--- src/rtl/fetch_stage.sv ---
// Instruction fetch: owns the PC and the IF_ID register,
// selects the next PC from decode redirects and load-use stalls.
module fetch_stage #(
  parameter logic [31:0] RESET_PC = 32'h8000_0000,
  parameter logic [31:0] ILLOP_PC = 32'h8000_0004,
  parameter logic [31:0] XADR_PC  = 32'h8000_0008
) (
  input  logic        clk,
  input  logic        rst_n,
  output logic [31:0] inst_addr,
  input  logic [31:0] inst_data,
  input  logic        Z,
  input  logic        J,
  input  logic        JR,
  input  logic        PC_IF_ID_Write,
  input  logic [31:0] branch_target,
  input  logic [31:0] jump_target,
  input  logic [31:0] jr_target,
  input  logic        interrupt,
  input  logic        exception,
  output logic [63:0] IF_ID,
  output logic [31:0] pc
);

  typedef struct packed {
    logic [31:0] pc4;
    logic [31:0] inst;
  } if_id_t;

  logic [31:0] pc_q;
  logic [31:0] pc_inc;
  logic [31:0] next_pc;
  logic [31:0] t_inc;
  logic        redirect;
  logic        trap;
  logic        hold;
  if_id_t      if_id_q;
  if_id_t      if_id_d;

  // bit 31 (supervisor) is sticky; carry out of bit 30 drops
  function automatic logic [31:0] inc4(input logic [31:0] a);
    return {a[31], a[30:0] + 31'd4};
  endfunction

  assign pc_inc    = inc4(pc_q);
  assign inst_addr = pc_q;
  assign pc        = pc_q;
  assign IF_ID     = if_id_q;

  assign trap     = interrupt | exception;
  assign redirect = trap | JR | J | Z;
  assign hold     = ~PC_IF_ID_Write & ~trap;

  always_comb begin
    next_pc = pc_inc;
    priority case (1'b1)
      interrupt: next_pc = ILLOP_PC;
      exception: next_pc = XADR_PC;
      JR:        next_pc = jr_target;
      J:         next_pc = jump_target;
      Z:         next_pc = branch_target;
      default:   next_pc = pc_inc;
    endcase
  end

  assign t_inc = inc4(next_pc);

  // a flushed slot is a nop whose PC+4 names the target
  always_comb begin
    if_id_d.pc4  = pc_inc;
    if_id_d.inst = inst_data;
    if (redirect) begin
      if_id_d.pc4  = t_inc;
      if_id_d.inst = 32'h0000_0000;
    end
  end

  always_ff @(posedge clk or negedge rst_n) begin
    if (!rst_n) begin
      pc_q    <= RESET_PC;
      if_id_q <= '0;
    end else if (!hold) begin
      pc_q    <= next_pc;
      if_id_q <= if_id_d;
    end
  end

endmodule

--- config.mk ---
export PLATFORM = ihp-sg13g2
export DESIGN_NAME = fetch_stage
export DESIGN_NICKNAME = d
export VERILOG_FILES = /design/src/rtl/fetch_stage.sv
export SDC_FILE = /design/constraint.sdc
export NUM_CORES = 1
export LEC_CHECK = 0
export BUFFER_PORTS_ARGS = -buffer_cell sg13g2_buf_4
export CORE_MARGIN = 35
export CORE_UTILIZATION = 53
export DETAILED_ROUTE_END_ITERATION = 7
export PLACE_DENSITY = 0.92
export SYNTH_ARGS = -nofsm -noshare
export SYNTH_HDL_FRONTEND = slang
export SYNTH_SLANG_ARGS = --single-unit
--- constraint.sdc ---
create_clock -name clk -period 2.62 [get_ports clk]
set_clock_uncertainty 0.15 [all_clocks]
set_input_delay 0.131 -clock clk [delete_from_list [all_inputs] [get_ports clk]]
set_output_delay 0.131 -clock clk [all_outputs]
set_load 0.01 [all_outputs]
==> results of run 1 <==
==> tightest hold or removal path, delay by kind of cell <==
kind	cells	cell delay [ps]
simple gates	1	50
compound gates	3	150
buf+inv	1	60
==> power breakdown <==
group | internal [W] | switching, W
Sequential | 0.00201 | 0.0000438
Clock | 0.000915 | 0.000454
Combinational | 0.000311 | 0.000307
==> routing by layer <==
metal | GRT usage | wire (um)
Metal2 | 0.301 | 21800
Metal3 | 0.178 | 19600
Metal4 | 0.00892 | 4530
Metal5 | 0 | 176
==> state kept, by name (all words and copies together) (netlist names) <==
name / flops
IF_ID: 62
inst_addr: 32
==> metrics by stage <==
stage	util	hold WS (ps)	instance area, um2	std cells	total power, W
detailed placement	0.714	130	16000	1189	0.00263
global route	0.779	6.07	17500	1254	0.00414
CTS	0.776	0.326	17400	1247	0.00403
global placement	0.714	125	16000	1189	0.00262
finish	0.779	15.4	17500	1254	0.00404
floorplan	-	78.0	12300	918	0.00231
==> cells by family (layout without fill, tap and decap cells) <==
logic type      Yosys count  count (layout)  synth area share
compound gates          232             232             0.187
xor+xnor                 39              39            0.0459
buf+inv                 194             530             0.120
flops                    94              94             0.373
simple gates            352             352             0.263
mux                       7               7            0.0103
==> worst paths after layout <==
kind                                from        end  slack (ps)  depth (start not counted)
min in group asynchronous          rst_n  IF_ID[36]         260                          2
max reg2reg                 inst_addr[3]  IF_ID[61]         130                         11
max in group asynchronous          rst_n   IF_ID[7]        1280                          5
min reg2reg                    IF_ID[47]  IF_ID[47]         140                          2
min                        jr_target[31]  IF_ID[63]          20                          5
max                         inst_addr[3]  IF_ID[61]         130                         11
==> layout by cell type (no fill, tap or decap), types with 3 or more instances in the layout <==
master         netlist  routed
mux2_1               7       7
buf_16               1      16
or3_1                5       5
a21oi_1             67      67
xor2_1               7       7
nor2b_1             10      10
o21ai_1            110     110
buf_1               89     124
buf_2               14       7
nand4_1             22      22
a22oi_1             18      18
inv_1               76      78
and2_1              13      13
dlygate4sd3_1        0      39
nor2_1              59      59
a21o_1              16      16
a21oi_2              3       3
or2_1               14      14
nand2_1             75      75
xnor2_1             32      32
nor3_1              29      29
buf_4                7     264
nand2b_1            18      18
a221oi_1            18      18
nor4_2               6       6
and3_1              15      15
dfrbpq_1            94      94
and4_1               9       9
nor4_1               9       9
nand3b_1             4       4
nand3_1             57      57
==> what timing repair did <==
action | 4_1_cts | 5_1_grt
setup buffers | 0 | 7
endpoints found under the hold margin | 44 | 0
setup endpoints to repair | 0 | 12
hold buffers | 39 | 0
==> layout make-up <==
cell class              count  area, um2
inverters                  77        421
flip-flops and latches     94       4600
clock inverters             2       10.9
repair buffers            434       5430
multi-input cells         630       6250
clock buffers              17        749
fillers                   906       4960
==> run_results.csv, run 1 <==
group,metric,value,unit
cts,clkSinkCount,94,
cts,htreeDepth,4,
sta,finalMaxSlewViolations,0,
flow_run,cap_violations,0,
floorplan,nWellTaps,0,
detailed_routing,avgViaCountPerCell,6.73,
critical_path,worstPathCellList,"nand4_1, buf_1, nor4_1, mux2_1, nor2_1, nand4_1, nor4_2, buf_2, and3_1, a21oi_2, nor4_2",
detailed_routing,drtAntennaViolNets,0,
sta,rsz0062_at_grt,"no",
critical_path,cpPeakStageDelay,270,ps
grt,grt_first_pass_wirelength,64100,um
detailed_routing,wl_per_cell,36.8,um
logic_synthesis,synthFlopType,"dfrbpq_1",
placement,port_buffers,263,
cts,clock_path_buffers,2,
run_status,status,"complete, but fails checks",
critical_path,crit_family,"simple AND/OR/NAND/NOR gates",
sta,fin_crit_sh,0.950,
critical_path,crit_type,"reg -> reg",
placement,dpl.hpwl,36500,um
critical_path,worstPathArrival,2500,ps
sta,fin_ws,130,ps
logic_synthesis,yosysWarnings,1,
floorplan,dieArea,49500,um2
logic_synthesis,synth_area_leaders,"dfrbpq_1 37%, o21ai_1 8.1%, buf_1 5.2%",
detailed_routing,first_pass_iters,4,
cts,clk_pin_slew,30,ps
logic_synthesis,yosysMostFrequentCell,"o21ai_1",
logic_synthesis,synth_nets,1054,
placement,globalplace.congestion,0.611,
critical_path,crit_path_max_fanout,8,
detailed_routing,vias,8438,
placement,pre_cts_ws,97.2,ps
logic_synthesis,synth_top_area_cell,"dfrbpq_1",
finish,syn2layout_area_growth,41.6,%
logic_synthesis,synth_cell_types,37,
logic_synthesis,synth.avg_cell_area,13.4,um2
critical_path,start_kind,"flip-flop",
sta,slew_headroom,0.853,
floorplan,core-area,22400,um2
logic_synthesis,synth_top_area_frac,0.373,
finish,drive_above_1_share,0.242,
min_path,min_path_type,"in -> reg",
cts,cts_tree,"done",
critical_path,cp.required,2630,ps
finish,num_antenna_cells,0,
sta,tightestPinTransition,367,ps
logic_synthesis,synthesis.area,12300,um2
logic_synthesis,syn_inst,918,
detailed_routing,route.detailed.drc,0,
floorplan,start_util,0.550,
floorplan,die_w,223,um
power_and_ir_drop,ir_worst_vdd,4.62,mV
floorplan,row_count,39,
sta,maxClockFrequency,0.402,GHz
sta,tns,0,ps
grt,antenna_found_initial,0,
run_status,violations,"max-fanout violations",
logic_synthesis,seq_area_frac_synth,0.373,
cts,cts_root_buf,"buf_8",
detailed_routing,drtIter0Drc,676,
cts,ctsResizeCount,0,
power_and_ir_drop,powerDensity,231,nW/um2
power_and_ir_drop,p_leak,476,nW
floorplan,ios,264,
sta,setup-violations-final,0,
sta,period_needed,2490,ps
logic_synthesis,synth_common_cells,"110 x o21ai_1, 94 x dfrbpq_1, 89 x buf_1",
grt,gr-total-overflow,0,
grt,track_usage,0.119,
critical_path,slowest_stage,"dfrbpq_1",
grt,grt_max_degree,17,
grt,grt_pass1_vias,8034,
sta,hold_viol_final,0,
logic_synthesis,ys_ff_latch,94,
sta,drv_fanout,1,
detailed_routing,routed_wirelength,46100,um
critical_path,worst-path-buf-inv,2,
floorplan,die_y,223,um
cts,cts_buffers,17,
finish,fin_nets,1390,
critical_path,end_kind,"flip-flop",
cts,worstSkewPairLatency,290,ps
(Power assumes the default switching activity.)
==> run 2, diff against run 1 <==
==> constraint.sdc (replaced) <==
create_clock -name clk -period 2.62 [get_ports clk]
set_clock_uncertainty 0.15 [all_clocks]
set_input_delay 0.262 -clock clk [delete_from_list [all_inputs] [get_ports clk]]
set_output_delay 0.262 -clock clk [all_outputs]
set_load 0.01 [all_outputs]
==> run_results.csv, run 2 (synthesis gave the netlist of run 1 again) <==
group,metric,value,unit
sta,tns,0,ps
power_and_ir_drop,ir_worst_vdd,9.08,mV
run_status,status,"complete, but fails checks",
critical_path,end_kind,"flip-flop",
sta,fin_crit_sh,0.957,
run_status,violations,"max-fanout violations",
finish,drive_above_1_share,0.243,
detailed_routing,vias,8322,
power_and_ir_drop,power.total,0.00404,W
sta,hold_slack,35.2,ps
detailed_routing,metal4_length,3840,um
floorplan,die_y,223,um
sta,drv_fanout,1,
detailed_routing,drtIter0Drc,774,
placement,dpl.cell_count,1189,
critical_path,worstPathArrival,2520,ps
grt,grt_first_pass_wirelength,63700,um
grt,grt_pass1_vias,7952,
grt,use_metal3,0.177,
grt,gr-total-overflow,0,
sta,tightestPinTransition,350,ps
detailed_routing,avgViaCountPerCell,6.68,
critical_path,setup.worst_path.start,"inst_addr[8]",
cts,clkSinkCount,94,
placement,dpl.hpwl,36100,um
flow_run,cap_violations,0,
floorplan,row_count,39,
critical_path,regToRegStartpoint,"inst_addr[8]",
cts,htreeDepth,4,
cts,clk_pin_slew,30,ps
placement,port_buffers,263,
finish,fillers,949,
grt,grt.metal2_usage,0.301,
grt,antenna_found_initial,0,
grt,gr-usage-metal4,0.00733,
cts,cts_buffers,17,
detailed_routing,wl_metal3,18900,um
detailed_routing,wl_metal2,22300,um
cts,worstSkewPairLatency,310,ps
critical_path,rrSetupSlack,110,ps
cts,cts_tree,"done",
finish,num_antenna_cells,0,
detailed_routing,route.detailed.drc,0,
critical_path,crit_type,"reg -> reg",
power_and_ir_drop,powerDensity,232,nW/um2
detailed_routing,drtAntennaViolNets,0,
sta,hold_viol_final,0,
floorplan,dieArea,49500,um2
placement,globalplace.congestion,0.598,
sta,slew_headroom,0.860,
finish,final_cell_mix,"266 x buf_4, 126 x buf_1, 110 x o21ai_1",
sta,period_needed,2510,ps
sta,finalMaxSlewViolations,0,
floorplan,core-area,22400,um2
finish,utilization,0.775,
detailed_routing,wl_per_cell,36.4,um
sta,maxClockFrequency,0.399,GHz
finish,largest_register_ffs,62,
min_path,min_path_type,"in -> reg",
detailed_routing,routed_wirelength,45300,um
floorplan,start_util,0.550,
sta,rsz0062_at_grt,"no",
finish,stdcell_count,1245,
power_and_ir_drop,p_leak,472,nW
critical_path,crit_end,"IF_ID[61]",
grt,grt_max_degree,17,
detailed_routing,first_pass_iters,5,
cts,cts_root_buf,"buf_8",
grt,busiest_layer,"Metal2",
finish,fin_nets,1381,
cts,clock_path_buffers,2,
grt,track_usage,0.118,
critical_path,ff2ff_path_depth,11,
finish,syn2layout_area_growth,40.9,%
floorplan,ios,264,
critical_path,r2r_end,"IF_ID[61]",
critical_path,cp.required,2640,ps
sta,setup-violations-final,0,
finish,layout_commonest_cell,"buf_4",
floorplan,nWellTaps,0,
critical_path,start_kind,"flip-flop",
critical_path,crit_path_max_fanout,8,
floorplan,die_w,223,um
-- run 2: routing by layer --
metal   share of wire  vias up
Metal5         0.0057        -
Metal4          0.085       38
Metal1              -     3845
Metal2           0.49     3854
Metal3           0.42      585
-- run 2: critical path, cell delays in order, from the launching register on --
cell      delay, ps
dfrbpq_1        190
buf_1           180
and4_2          240
nand3_1         200
mux2_1          200
a221oi_1        230
nand4_1         200
nor4_2          180
buf_4           150
and3_1          210
a21oi_2          90
nor4_2          130
-- run 2: metrics by stage --
stage	worst slack, ps	cell area, um2
floorplan	389	12300
global placement	172	16000
detailed placement	49.0	16000
CTS	27.5	17300
global route	8.18	17400
finish	113	17400
-- run 2: layout make-up --
| type | count | area (um2) | share of cell area |
|---|---|---|---|
| multi-input cells | 630 | 6280 | 0.361 |
| inverters | 77 | 421 | 0.0242 |
| repair buffers | 425 | 5320 | 0.306 |
| flip-flops and latches | 94 | 4600 | 0.265 |
| clock inverters | 2 | 10.9 | 0.000626 |
| clock buffers | 17 | 749 | 0.0431 |
-- run 2: power by group --
part | internal, W | switching [W]
combinational | 0.000306 | 0.000306
clock | 0.000917 | 0.000456
sequential | 0.00201 | 0.0000420
total | 0.00323 | 0.000804
-- run 2: what timing repair did --
item	CTS	global route
endpoints found under the setup margin	0	13
hold buffers	32	0
endpoints found under the hold margin	32	0
resized for setup	0	3
setup buffers	0	5
-- run 2: how the worst min path moves through the flow --
| stage | startpoint | to | depth (start not counted) |
|---|---|---|---|
| finish | PC_IF_ID_Write | IF_ID[36] | 3 |
| global route | PC_IF_ID_Write | IF_ID[36] | 3 |
| CTS | PC_IF_ID_Write | IF_ID[36] | 3 |
| detailed placement | IF_ID[45] | IF_ID[45] | 2 |
| global placement | IF_ID[47] | IF_ID[47] | 2 |
| floorplan | IF_ID[42] | IF_ID[42] | 2 |
